===== src/rtl/avalon_st_pkg.sv =====
// -----------------------------------------------------------------------------
// avalon_st_pkg
//
// Shared definitions for the two-sink Avalon-ST packet arbiter.
//   - arb_state_e : arbiter states (IDLE / GRANT0 / GRANT1)
//   - SINK_IDX_W  : width of a sink index (two sinks -> 1 bit)
//   - grant_state : maps a sink index to the GRANT state that serves it
//
// Optional feature macro used by the files that import this package:
//   AVALON_ST_ARB_CHANNEL_EN (adds the aso_out0_channel output)
// -----------------------------------------------------------------------------
package avalon_st_pkg;

    localparam int SINK_IDX_W = 1;

    typedef enum logic [1:0] {
        IDLE   = 2'd0,
        GRANT0 = 2'd1,
        GRANT1 = 2'd2
    } arb_state_e;

    function automatic arb_state_e grant_state(input logic [SINK_IDX_W-1:0] idx);
        return (idx == '0) ? GRANT0 : GRANT1;
    endfunction

endpackage


===== src/rtl/avalon_st_out_reg.sv =====
// -----------------------------------------------------------------------------
// avalon_st_out_reg
//
// Single-entry valid/ready pipeline register that drives the arbiter's
// Avalon-ST source. A beat written with load_i appears on the outputs on the
// next cycle and stays put until the downstream sink takes it.
//
// Ports:
//   clk_i       in   clock, rising edge
//   rst_n_i     in   synchronous active-low reset (clears valid and payload)
//   load_i      in   write a new beat this cycle
//   data_i      in   beat data    (DATA_WIDTH)
//   sop_i       in   beat start-of-packet
//   eop_i       in   beat end-of-packet
//   chan_i      in   sink index of the beat (only with AVALON_ST_ARB_CHANNEL_EN)
//   ready_i     in   downstream ready
//   can_load_o  out  a beat may be written this cycle (~valid | ready)
//   valid_o     out  registered valid
//   data_o      out  registered data
//   sop_o       out  registered start-of-packet
//   eop_o       out  registered end-of-packet
//   chan_o      out  registered sink index (only with AVALON_ST_ARB_CHANNEL_EN)
//
// Feature macro: AVALON_ST_ARB_CHANNEL_EN
// -----------------------------------------------------------------------------
module avalon_st_out_reg
    import avalon_st_pkg::*;
#(
    parameter int DATA_WIDTH = 32
)
(
    input  logic                  clk_i,
    input  logic                  rst_n_i,
    input  logic                  load_i,
    input  logic [DATA_WIDTH-1:0] data_i,
    input  logic                  sop_i,
    input  logic                  eop_i,
`ifdef AVALON_ST_ARB_CHANNEL_EN
    input  logic [SINK_IDX_W-1:0] chan_i,
    output logic [SINK_IDX_W-1:0] chan_o,
`endif
    input  logic                  ready_i,
    output logic                  can_load_o,
    output logic                  valid_o,
    output logic [DATA_WIDTH-1:0] data_o,
    output logic                  sop_o,
    output logic                  eop_o
);

    logic                  valid_q;
    logic                  valid_d;
    logic [DATA_WIDTH-1:0] data_q;
    logic                  sop_q;
    logic                  eop_q;
`ifdef AVALON_ST_ARB_CHANNEL_EN
    logic [SINK_IDX_W-1:0] chan_q;
`endif

    // A load wins over a drain so back-to-back beats keep valid high and the
    // stage sustains one beat per cycle.
    always_comb begin
        valid_d = valid_q;
        if (load_i) begin
            valid_d = 1'b1;
        end else if (ready_i) begin
            valid_d = 1'b0;
        end
    end

    // Payload only changes on a load, so it holds while the sink stalls and
    // keeps its last value once drained.
    always_ff @(posedge clk_i) begin
        if (!rst_n_i) begin
            valid_q <= 1'b0;
            data_q  <= '0;
            sop_q   <= 1'b0;
            eop_q   <= 1'b0;
`ifdef AVALON_ST_ARB_CHANNEL_EN
            chan_q  <= '0;
`endif
        end else begin
            valid_q <= valid_d;
            if (load_i) begin
                data_q <= data_i;
                sop_q  <= sop_i;
                eop_q  <= eop_i;
`ifdef AVALON_ST_ARB_CHANNEL_EN
                chan_q <= chan_i;
`endif
            end
        end
    end

    assign can_load_o = ~valid_q | ready_i;
    assign valid_o    = valid_q;
    assign data_o     = data_q;
    assign sop_o      = sop_q;
    assign eop_o      = eop_q;
`ifdef AVALON_ST_ARB_CHANNEL_EN
    assign chan_o     = chan_q;
`endif

endmodule


===== src/rtl/avalon_st_packet_arbiter.sv =====
// -----------------------------------------------------------------------------
// avalon_st_packet_arbiter
//
// Two-sink to one-source Avalon-ST packet arbiter (readyLatency 0). A sink is
// granted at a packet boundary and keeps the grant until its EOP beat is
// accepted; packets never interleave. When both sinks request in the same
// arbitration cycle a round-robin pointer picks the winner and then moves to
// the other sink. Every packet is followed by one IDLE arbitration cycle.
// The output goes through a one-beat register (one cycle latency).
//
// Ports:
//   clock_clk              in   clock, rising edge
//   reset_reset_n          in   synchronous active-low reset
//   asi_in0_*              sink 0: data/valid/startofpacket/endofpacket in,
//                          ready out
//   asi_in1_*              sink 1: same as sink 0
//   aso_out0_*             source: data/valid/startofpacket/endofpacket out,
//                          ready in
//   aso_out0_channel       out  index of the sink that supplied the current
//                          output beat (only with AVALON_ST_ARB_CHANNEL_EN)
//
// Feature macro: AVALON_ST_ARB_CHANNEL_EN
// -----------------------------------------------------------------------------
module avalon_st_packet_arbiter
    import avalon_st_pkg::*;
#(
    parameter int DATA_WIDTH = 32
)
(
    input  logic                  clock_clk,
    input  logic                  reset_reset_n,

    input  logic [DATA_WIDTH-1:0] asi_in0_data,
    input  logic                  asi_in0_valid,
    output logic                  asi_in0_ready,
    input  logic                  asi_in0_startofpacket,
    input  logic                  asi_in0_endofpacket,

    input  logic [DATA_WIDTH-1:0] asi_in1_data,
    input  logic                  asi_in1_valid,
    output logic                  asi_in1_ready,
    input  logic                  asi_in1_startofpacket,
    input  logic                  asi_in1_endofpacket,

    output logic [DATA_WIDTH-1:0] aso_out0_data,
    output logic                  aso_out0_valid,
    input  logic                  aso_out0_ready,
    output logic                  aso_out0_startofpacket,
`ifdef AVALON_ST_ARB_CHANNEL_EN
    output logic [SINK_IDX_W-1:0] aso_out0_channel,
`endif
    output logic                  aso_out0_endofpacket
);

    arb_state_e            state_q;
    logic [SINK_IDX_W-1:0] rr_q;

    logic                  can_load;
    logic                  accept0;
    logic                  accept1;
    logic                  load;
    logic [DATA_WIDTH-1:0] load_data;
    logic                  load_sop;
    logic                  load_eop;
`ifdef AVALON_ST_ARB_CHANNEL_EN
    logic [SINK_IDX_W-1:0] load_idx;
`endif

    // Ready is masked by reset so an upstream source never sees a beat
    // "taken" in a cycle whose clock edge resets the arbiter.
    assign asi_in0_ready = reset_reset_n && (state_q == GRANT0) && can_load;
    assign asi_in1_ready = reset_reset_n && (state_q == GRANT1) && can_load;

    assign accept0 = asi_in0_ready & asi_in0_valid;
    assign accept1 = asi_in1_ready & asi_in1_valid;
    assign load    = accept0 | accept1;

    // Only the granted sink can be accepted, so the payload mux just follows
    // the state; its value is ignored whenever load is low.
    always_comb begin
        load_data = asi_in0_data;
        load_sop  = asi_in0_startofpacket;
        load_eop  = asi_in0_endofpacket;
        if (state_q == GRANT1) begin
            load_data = asi_in1_data;
            load_sop  = asi_in1_startofpacket;
            load_eop  = asi_in1_endofpacket;
        end
    end

`ifdef AVALON_ST_ARB_CHANNEL_EN
    assign load_idx = (state_q == GRANT1) ? SINK_IDX_W'(1) : '0;
`endif

    // Arbitration FSM. SOP is never looked at: only an accepted EOP ends a
    // grant, and a granted sink that drops valid keeps the grant indefinitely.
    always_ff @(posedge clock_clk) begin
        if (!reset_reset_n) begin
            state_q <= IDLE;
            rr_q    <= '0;
        end else begin
            case (state_q)
                IDLE: begin
                    if (asi_in0_valid && asi_in1_valid) begin
                        state_q <= grant_state(rr_q);
                        rr_q    <= ~rr_q;
                    end else if (asi_in0_valid) begin
                        state_q <= grant_state('0);
                    end else if (asi_in1_valid) begin
                        state_q <= grant_state(SINK_IDX_W'(1));
                    end
                end
                GRANT0: begin
                    if (accept0 && asi_in0_endofpacket) begin
                        state_q <= IDLE;
                    end
                end
                GRANT1: begin
                    if (accept1 && asi_in1_endofpacket) begin
                        state_q <= IDLE;
                    end
                end
                default: begin
                    state_q <= IDLE;
                end
            endcase
        end
    end

    avalon_st_out_reg #(
        .DATA_WIDTH (DATA_WIDTH)
    ) u_out_reg (
        .clk_i      (clock_clk),
        .rst_n_i    (reset_reset_n),
        .load_i     (load),
        .data_i     (load_data),
        .sop_i      (load_sop),
        .eop_i      (load_eop),
`ifdef AVALON_ST_ARB_CHANNEL_EN
        .chan_i     (load_idx),
        .chan_o     (aso_out0_channel),
`endif
        .ready_i    (aso_out0_ready),
        .can_load_o (can_load),
        .valid_o    (aso_out0_valid),
        .data_o     (aso_out0_data),
        .sop_o      (aso_out0_startofpacket),
        .eop_o      (aso_out0_endofpacket)
    );

endmodule


===== config.mk =====
export PLATFORM = asap7
export DESIGN_NAME = avalon_st_packet_arbiter
export DESIGN_NICKNAME = d
export VERILOG_FILES = /design/src/rtl/avalon_st_pkg.sv /design/src/rtl/avalon_st_out_reg.sv /design/src/rtl/avalon_st_packet_arbiter.sv
export SDC_FILE = /design/constraint.sdc
export NUM_CORES = 1
export LEC_CHECK = 0
export ABC_AREA = 1
export BUFFER_PORTS_ARGS = -buffer_cell BUFx2_ASAP7_75t_R
export CORE_UTILIZATION = 45
export CORNER = BC
export DETAILED_ROUTE_END_ITERATION = 8
export GPL_ROUTABILITY_DRIVEN = 0
export PLACE_DENSITY_LB_ADDON = 0.15
export SLEW_MARGIN = 10
export SYNTH_ARGS = -nofsm -noshare
export SYNTH_HDL_FRONTEND = slang
export SYNTH_SLANG_ARGS = --single-unit

===== constraint.sdc =====
# times in ps, capacitances in fF
create_clock -name clock_clk -period 355 [get_ports clock_clk]
set_clock_uncertainty 15 [all_clocks]
set_input_delay 17.75 -clock clock_clk [delete_from_list [all_inputs] [get_ports clock_clk]]
set_output_delay 17.75 -clock clock_clk [all_outputs]
set_load 2 [all_outputs]

# After elaboration in Yosys (flattened, before gate mapping)
# Cells that the tools add are included.
# totals
regBits	38
word_cells	40
in_bits	73
output_inout_bits	37
# classes
n_eq_ne	5
muxes	12
reduce_logical	11
n_bitwise	6
# ops
op	n
32-bit two-way mux	1
2-bit two-way mux	6
1-bit logical AND	7
2-bit one-hot mux with 3 select lines	1
1-bit two-way mux	4
2-bit by 1-bit != test with 1-bit output (second input constant)	2
4-bit != test (second input constant)	1
3-bit AND reduction	1
1-bit bitwise AND	2
2-bit by 1-bit == test with 1-bit output (second input constant)	1
2-bit == test (second input constant)	1
2-bit logical NOT	1
1-bit inverter	2
1-bit bitwise OR	2
2-bit AND reduction	1
2-bit nonzero test	1

# Longest topological paths before layout
# Gate-level depths: netlist (run 1).
# depth
depth_word	7
ltp_mapped	10
ltp_nobuf	7

# Modules after synthesis
# A second synthesis (run 1) with hierarchy kept.
# unflattened
cells_unflattened	299
area_unflattened_um2	38.156
# by_module_without_submodules
mod	cells_per_inst	seq_area_each_um2	instances	area_per_inst_um2
avalon_st_out_reg	188	10.206	1	27.527
avalon_st_packet_arbiter	111	0.875	1	10.629

# Worst setup path after synthesis (run 1)
# No wires, ideal clock.
# synth_path
path_type	register to register
from	reg state_q[0]
to	reg u_out_reg.data_q[25], in the netlist u_out_reg.data_o[25]
period_less_slack_ps	196.3
path_stages_with_launch	11
n_path_buf	3
t_required_ps	324.6
t_arrival_ps	165.9
slack_ps	158.7
setup_time_ps	15.4
path_cell_list	DFFHQNx1 > BUFx6f > INVx2 > NAND2x1 > NOR2x2 > AND2x4 > NOR2x2 > BUFx6f > BUFx12f > OAI21x1 > NOR2x1
# synth_via
elab_chain_len	5
word_cells_on_any_way	10
classes_between	eq/ne (2); mux (1); bitwise (3); reduce/logical (4)
# synth_rtl
element	line	source
start, declared	avalon_st_packet_arbiter.sv:55	arb_state_e state_q;
start signal, assigned	avalon_st_packet_arbiter.sv:105	state_q <= grant_state(rr_q);
start signal, assigned	avalon_st_packet_arbiter.sv:108	state_q <= grant_state('0);
start signal, assigned	avalon_st_packet_arbiter.sv:110	state_q <= grant_state(SINK_IDX_W'(1));
2-bit by 1-bit == test with 1-bit output	avalon_st_packet_arbiter.sv:71	assign asi_in0_ready = reset_reset_n && (state_q == GRANT0) && can_load;
1-bit logical AND (2 in series)	avalon_st_packet_arbiter.sv:71	
net asi_in0_ready	avalon_st_packet_arbiter.sv:35	output logic asi_in0_ready,
1-bit bitwise AND	avalon_st_packet_arbiter.sv:74	assign accept0 = asi_in0_ready & asi_in0_valid;
1-bit bitwise OR	avalon_st_packet_arbiter.sv:76	assign load = accept0 | accept1;
end signal, assigned	avalon_st_out_reg.sv:84	data_q <= data_i;
end, declared	avalon_st_out_reg.sv:52	logic [DATA_WIDTH-1:0] data_q;
# The timed path passes the listed nets, and every way through them passes these cells.
# A chain may end at the register's enable or synchronous reset.

# Worst setup path in the final report (run 1)
# layout_path
from	reg state_q[1]
to	out asi_in1_ready
# layout_via
elab_chain_len	3
# layout_rtl
element	line	source
2-bit == test	avalon_st_packet_arbiter.sv:72	assign asi_in1_ready = reset_reset_n && (state_q == GRANT1) && can_load;
1-bit logical AND (2 in series)	avalon_st_packet_arbiter.sv:72	
end, declared	avalon_st_packet_arbiter.sv:41	output logic asi_in1_ready,
# No other way between the ends.

==> flow_summary.toml, run 1 <==
[synthesis]
yosysTopAreaCell = "DFFHQNx1"
synth_top_area_share_pct = 31.57
yosys-top-cells-area = "DFFHQNx1 (32%), OAI21x1 (12%), NOR2x1 (10%)"
synth-seq-cells = 38
synthArstFlopShare_pct = 0
ys_warn_count = 1
yosysMostFrequentCell = "INVx1"
synthFlopType = "DFFHQNx1"
synthesis.area_um2 = 35.09
ys_seq_area_share_pct = 31.57
synthCells = 307
syn_area_per_cell_um2 = 0.1143
syn_nets = 380
synth_common_cells = "INVx1 (44), NOR2x1 (40), DFFHQNx1 (38)"
yosysUniqueCellTypes = 23

[critical_path]
criticalPathCategory = "reg2out"
required_ps = 322
crit_path_end_kind = "primary output"
critPathLaunchType = "flip-flop"
path_max_fanout = 22
cp_data_arrival_time_ps = 222

[timing]
fin_setup_tns_ps = 0
maxSlewHeadroom_pct = 66.00
hold_viol = 0
setup-violations-final = 0
rsz0062_at_grt = "false"
fin_crit_sh_pct = 71.73
final_max_slew_viol_count = 0
setup_ws_ps = 100.4
fmax_ghz = 3.927
tightest_slew_ps = 108.8
period_minus_slack_ps = 254.6

[min_path]
min_path_type = "in2reg"

[global_routing]
busiest_layer = "M2"
grtUsagem3_pct = 15.92
grt_pass1_vias = 2925
use_m4_pct = 2.474
grt_max_degree = 43
grt_first_pass_wirelength_um = 1311
grt_usage_pct = 8.311
grt_overflow = 0
grt_util_m2_pct = 18.47

[place]
portBuffers = 109
dp_hpwl_um = 571
place_ws_ps = 95.28

[routing]
final_antenna_net_count = 0
wl_per_cell_um = 1.488
drtIter0Drc = 41
drc = 0
drtPass1Iterations = 3
wl_um = 781
vias = 2926
vias_per_cell = 5.573

[pwr]
vdd_drop_max_uv = 2851
power_leakage_uw = 0.02881
p_per_area_mw_per_mm2 = 10710

[clock_tree]
clock_latency_ps = 38
cts_buffers = 5
cts.clk_slew.worst_paths_ps = 25
postCtsSetupRepairBufs = 0
hold_buffers = 52
cts_resized = 0
cts_sinks = 38
htree_num_levels = 2
root_buffer = "BUFx2"
clk_path_buf_depth = 2
cts_tree = "built"

[finish]
antennaDiodeCount = 0
syn_to_final_growth_pct = 35.90
drive_above_1_share_pct = 48.16
post-route-util_pct = 62.71
fillers = 451
layout.nets = 533

[die]
fp-row-count = 32
core_um2 = 76.05
fp.dieW_um = 10.83
start_util_pct = 46.15
die_area_um2 = 117.3
die_h_um = 10.83
ios = 110

[run]
maxCapViolCount = 0

[outcome]
status = "complete, no violations"
[layer usage]
metal	wire length, um	part of all wire, %	vias up
M7	0	0	-
M6	0	0	0
M5	56	7.2	0
M4	55	7.0	70
M3	360	46	157
M2	309	40	1420
M1	-	-	1279
[sequential cells by signal, summed over array words and instances, names as in the netlist]
signal             cells
u_out_reg.eop_o        1
u_out_reg.sop_o        1
u_out_reg.valid_o      1
u_out_reg.data_o      32
state_q                2
rr_q                   1
[cell families after synthesis]
group | synth area share (%)
flip-flops | 31.57
AO/OA/AOI/OAI | 24.43
XOR/XNOR | 0.4570
AND/OR/NAND/NOR | 31.12
buffers and inverters | 12.42
[area by class of cell]
| class | instances | area [um2] | area share (%) |
|---|---|---|---|
| Clock buffer | 8 | 0.7873 | 1.651 |
| Inverter | 46 | 2.041 | 4.280 |
| Multi-Input combinational cell | 202 | 19.65 | 41.21 |
| Sequential cell | 38 | 11.08 | 23.23 |
| Tap cell | 64 | 1.866 | 3.913 |
| Timing Repair Buffer | 167 | 12.26 | 25.71 |
[critical path: stages (launching register included)]
cell and delay, ps:
DFFHQNx1 50, NOR2x1 25, INVx1 39, BUFx3 38, NOR2x1 11, BUFx2 18
[per-stage QoR]
stage | instance area, um2 | power, uW | hold WS [ps] | instances
after detailed placement | 43.11 | 401.9 | 30.38 | 465
after CTS | 47.69 | 512.9 | 0.08813 | 525
after global routing | 47.69 | 526.6 | 0.3301 | 525
after global placement | 43.11 | 401.0 | 30.15 | 465
final | 47.69 | 510.6 | 0.9394 | 525
after floorplan | 35.09 | 364.8 | 13.76 | 307
[report_power, final]
part	switching, uW	total (uW)	internal (uW)
Clock	52.9	101	48.3
Combinational	107	214	107
Sequential	8.92	195	186
Total	169	511	342
[placed cells by master (no fill, tap or decap)]
cell	n
AND2x2	35
AND2x4	1
AND3x1	34
AND3x2	1
AO21x1	33
AO31x2	1
AOI21x1	4
AOI22x1	1
BUFx12	1
BUFx2	167
BUFx3	6
BUFx4f	1
DFFHQNx1	38
INVx1	44
INVx2	2
NAND2x1	6
NAND3x1	2
NOR2x1	40
NOR2x2	2
OA21x2	3
OA31x2	1
OAI21x1	37
XOR2x2	1
[path summary, 6_finish.rpt]
check                                         start                    to  cells after the start  slack (ps)
worst min register to register  u_out_reg.data_o[7]   u_out_reg.data_o[7]                      2          33
worst min-delay path               asi_in1_data[19]  u_out_reg.data_o[19]                      5         0.9
worst max-delay path                     state_q[1]         asi_in1_ready                      5         100
worst max register to register           state_q[1]  u_out_reg.data_o[23]                      8         114
(Power assumes the default switching activity.)
==> run 2: changes to the inputs <==
==> constraint.sdc (replaced) <==
# times in ps, capacitances in fF
create_clock -name clock_clk -period 245 [get_ports clock_clk]
set_clock_uncertainty 15 [all_clocks]
set_input_delay 12.25 -clock clock_clk [delete_from_list [all_inputs] [get_ports clock_clk]]
set_output_delay 12.25 -clock clock_clk [all_outputs]
set_load 2 [all_outputs]
==> run 2 against run 1 <==
Clock-buffer cell count is the same. Core utilization increased by 6.3 points. Critical path depth unchanged. Largest cell class unchanged.
==> flow_summary.toml, run 2 (synthesis gave the netlist of run 1 again) <==
[place]
post_dp_cell_area_um2 = 43.78
portBuffers = 109
dp_hpwl_um = 578

[global_routing]
grt_pass1_vias = 3405
grt_max_degree = 37
grt_usage_pct = 9.120
grt_overflow = 0
grt_first_pass_wirelength_um = 1444

[routing]
wl_um = 862
drtPass1Iterations = 2
vias_per_cell = 5.632
final_antenna_net_count = 0
vias = 3306
drtIter0Drc = 64
wl_per_cell_um = 1.468
drc = 0

[clock_tree]
cts_buffers = 5
cts.clk_slew.worst_paths_ps = 24
postCtsSetupRepairBufs = 0
clock_latency_ps = 39
htree_num_levels = 2
clk_path_buf_depth = 2
cts_resized = 0
cts_tree = "built"
root_buffer = "BUFx2"
hold_buffers = 102
cts_sinks = 38

[critical_path]
required_ps = 218
path_buf_inv = 3
cpPeakStageDelay_ps = 50
crit_slowest_cell = "DFFHQNx1"
cp_data_arrival_time_ps = 189
crit_top_cell = "NOR2x1"
critPathLaunchType = "flip-flop"
path_max_fanout = 20
crit_path_end_kind = "primary output"
criticalPathCategory = "reg2out"
critical_path.top_delay_family = "buffers and inverters"
cp_cell_sequence = "NOR2x1, INVx1, BUFx3, NOR2x1, BUFx2"

[timing]
hold_viol = 0
fin_setup_tns_ps = 0
period_minus_slack_ps = 216.0
maxSlewHeadroom_pct = 75.50
rsz0062_at_grt = "false"
tightest_slew_ps = 78.39
fin_crit_sh_pct = 88.14
final_max_slew_viol_count = 0
fmax_ghz = 4.631
setup-violations-final = 0

[die]
core_um2 = 76.05
die_h_um = 10.83
ios = 110
fp-row-count = 32
die_area_um2 = 117.3
fp.dieW_um = 10.83
start_util_pct = 46.15

[finish]
antennaDiodeCount = 0
layout_commonest_cell = "BUFx2"
syn_to_final_growth_pct = 49.65
fillers = 450
layout.nets = 595
largest_reg_flops = 32
postLayoutCellArea_um2 = 52.52
sequential_cell_area_um2 = 11.08
drive_above_1_share_pct = 54.30
post-route-util_pct = 69.06
multi_input_area_um2 = 19.65
final_cell_mix = "BUFx2 (224), INVx1 (44), NOR2x1 (40), DFFHQNx1 (38), OAI21x1 (37)"

[pwr]
p_per_area_mw_per_mm2 = 15030
vdd_drop_max_uv = 4600
power_leakage_uw = 0.03229

[min_path]
min_path_type = "in2reg"

[outcome]
status = "complete, no violations"

[run]
maxCapViolCount = 0
==> run 2: per-layer routing <==
layer  up-vias  share of wire [%]  GRT usage, %  routed length (um)
M7           -                  0             0                   0
M6           0                  0             0                   0
M5           0                7.3         4.479                  63
M4          71                7.5         2.976                  65
M3         184                 49         18.62                 422
M2        1648                 36         18.41                 311
M1        1403                  -             -                   -
==> run 2: cell type report <==
| class | instances | area share, % |
|---|---|---|
| inverters | 46 | 3.887 |
| clock buffers | 8 | 1.499 |
| well taps | 64 | 3.554 |
| repair buffers | 229 | 32.54 |
| multi-input cells | 202 | 37.42 |
| flip-flops and latches | 38 | 21.10 |
==> run 2: path summary, 6_finish.rpt <==
check | from | endpoint | slack (ps) | cells after the start
setup / recovery | state_q[1] | asi_in1_ready | 29 | 5
setup reg to reg | state_q[0] | u_out_reg.data_o[12] | 35 | 7
hold reg to reg | u_out_reg.data_o[6] | u_out_reg.data_o[6] | 34 | 2
hold / removal | reset_reset_n | u_out_reg.valid_o | 5 | 5
==> run 2: tightest hold or removal path, delay by kind of cell <==
family / cells / cell delay (ps)
AO/OA/AOI/OAI: 1 / 7
buffers and inverters: 4 / 51
==> run 2: where the power goes <==
part	internal (uW)	switching (uW)	leakage [uW]
clock network	70.0	78.4	0.000576
logic	190	168	0.0255
registers	270	13.0	0.00623
total	530	259	0.0323
==> run 2: per-stage QoR <==
step | power [uW] | cells | worst slack (ps) | hold WS [ps]
6_report | 789.5 | 587 | 29.05 | 4.607
5_1_grt | 814.9 | 587 | 21.60 | 3.227
4_1_cts | 785.5 | 580 | 27.35 | -12.71
3_5_place_dp | 588.3 | 470 | 37.37 | 23.38
3_3_place_gp | 587.0 | 470 | 39.91 | 23.79
2_1_floorplan | 528.5 | 307 | 48.70 | 8.263
==> run 3: changes to the inputs <==
--- a/config.mk
+++ b/config.mk
@@ -11,7 +11,7 @@
 export CORNER = BC
 export DETAILED_ROUTE_END_ITERATION = 8
 export GPL_ROUTABILITY_DRIVEN = 0
-export PLACE_DENSITY_LB_ADDON = 0.15
+export PLACE_DENSITY = 0.79
 export SLEW_MARGIN = 10
 export SYNTH_ARGS = -nofsm -noshare
 export SYNTH_HDL_FRONTEND = slang
==> run 3 against run 2 <==
Clock power hardly changed. Clock-buffer cell count did not move. Register-to-register slack worse by 13 ps. Core utilization is 0.61 points lower. Non-clock buffer count down 5. Via count rose by 2.6%. Wire length up 2.7%. Power barely moved. Hold slack got worse by 3.4 ps. Sequential share of layout area grew 0.19 points. Sequential cell count unchanged. Largest cell class unchanged.
==> flow_summary.toml, run 3 (synthesis gave the netlist of run 1 again) <==
[finish]
drive_above_1_share_pct = 53.86
fin_cells = 582
syn_to_final_growth_pct = 48.32
layout_commonest_cell = "BUFx2"
fillers = 404
layout.nets = 590
antennaDiodeCount = 0
largest_reg_flops = 32
post-route-util_pct = 68.44
final_cell_mix = "BUFx2 (222), INVx1 (44), NOR2x1 (40), DFFHQNx1 (38), OAI21x1 (37)"

[critical_path]
r2r-start = "state_q[1]"
critPathLaunchType = "flip-flop"
path_max_fanout = 30
critical_path.top_delay_family = "simple AND/OR/NAND/NOR gates"
cpPeakStageDelay_ps = 49
cp_cell_sequence = "NAND2x1, NOR2x2, AND2x4, NOR2x2, BUFx6f, NAND2x1, AOI21x1, BUFx2"
critPathLaunch = "state_q[1]"
cp_data_arrival_time_ps = 239
rrSetupSlack_ps = 22
r2r-end = "u_out_reg.eop_o"
r2r_cells = 8
required_ps = 261
criticalPathCategory = "reg2reg"
crit_path_end_kind = "flip-flop"
path_buf_inv = 2
crit_slowest_cell = "DFFHQNx1"

[global_routing]
grt_pass1_vias = 3355
grt_first_pass_wirelength_um = 1464
grt_max_degree = 37
grt_usage_pct = 9.302
grt_overflow = 0

[die]
ios = 110
die_h_um = 10.83
fp-row-count = 32
core_um2 = 76.05
fp.dieW_um = 10.83
die_area_um2 = 117.3
start_util_pct = 46.15

[outcome]
status = "complete, no violations"

[pwr]
vdd_drop_max_uv = 3919
p_sw_share_pct = 32.78
p_comb_share_pct = 45.5
power_leakage_uw = 0.03173
clkPwrFrac_pct = 18.6
pwr-share-seq_pct = 35.9
p_int_uw = 530.4
switching_power_uw = 258.6
p_per_area_mw_per_mm2 = 15160

[clock_tree]
cts_tree = "built"
cts.clk_slew.worst_paths_ps = 25
cts_sinks = 38
clock_latency_ps = 38
cts_buffers = 5
root_buffer = "BUFx2"
htree_num_levels = 2
cts_resized = 0
clk_path_buf_depth = 2

[timing]
maxSlewHeadroom_pct = 53.82
fin_crit_sh_pct = 90.99
fin_setup_tns_ps = 0
setup_ws_ps = 22.07
hold_ws_ps = 1.164
hold_viol = 0
fmax_ghz = 4.486
setup-violations-final = 0
final_max_slew_viol_count = 0
rsz0062_at_grt = "false"
tightest_slew_ps = 147.8
period_minus_slack_ps = 222.9

[place]
dp_cells = 467
portBuffers = 109
dp_hpwl_um = 572.5
place_ws_ps = 31.49

[routing]
vias = 3393
vias_per_cell = 5.830
drtPass1Iterations = 2
wl_per_cell_um = 1.521
drc = 0
wl_um = 885
final_antenna_net_count = 0
drtIter0Drc = 93

[min_path]
min_path_type = "in2reg"
holdPathStages = 5
min_to = "u_out_reg.valid_o"
hp-start = "reset_reset_n"

[run]
maxCapViolCount = 0
-- run 3: changes by cell type in the layout (fill, tap and decap cells not counted) --
cell,before,now
BUFx6f,4,3
BUFx2,224,222
BUFx3,7,5
-- run 3: repair_timing --
| item | in CTS | in global routing |
|---|---|---|
| setup buffers | 0 | 0 |
| endpoints found under the hold margin | 38 | 2 |
| hold buffers | 102 | 5 |
-- run 3: worst max-delay path by stage --
| stage | endpoint | slack (ps) | depth (start not counted) |
|---|---|---|---|
| 2_1_floorplan | u_out_reg.data_o[25] | 49 | 10 |
| 3_3_place_gp | u_out_reg.data_o[5] | 36 | 7 |
| 3_5_place_dp | u_out_reg.data_o[6] | 31 | 7 |
| 4_1_cts | u_out_reg.eop_o | 27 | 8 |
| 5_1_grt | u_out_reg.eop_o | 12 | 8 |
| 6_report | u_out_reg.eop_o | 22 | 8 |
-- run 3: tightest hold or removal path: cells and delay by family --
family / cells / cell delay, ps
buffers and inverters: 4 / 48
AOI/OAI and AO/OA: 1 / 7
-- run 3: metal layers --
metal | GRT usage (%) | routed length [um] | up-vias
M7 | 0 | 0 | -
M6 | 0 | 0 | 0
M5 | 4.236 | 60 | 0
M4 | 2.541 | 64 | 71
M3 | 19.52 | 439 | 203
M2 | 18.92 | 321 | 1726
M1 | - | - | 1393
-- run 3: layout make-up --
class	count	area [um2]	share of cell area, %
flip-flops and latches	38	11.08	21.29
repair buffers	224	16.62	31.93
multi-input cells	202	19.65	37.76
well taps	64	1.866	3.585
clock buffers	8	0.7873	1.513
inverters	46	2.041	3.922
-- run 3: metrics by stage --
stage | cell area (um2) | total power, uW
5_1_grt | 52.05 | 813.7
4_1_cts | 51.69 | 784.9
3_5_place_dp | 43.46 | 587.3
6_report | 52.05 | 789.1
2_1_floorplan | 35.09 | 528.5
3_3_place_gp | 43.46 | 584.8
-- run 3: power by group through the flow --
stage	combinational, uW	sequential (uW)	clock, uW
2_1_floorplan	238	291	0
3_3_place_gp	292	293	0
3_5_place_dp	294	293	0
4_1_cts	352	283	150
5_1_grt	373	285	156
6_report	359	283	147
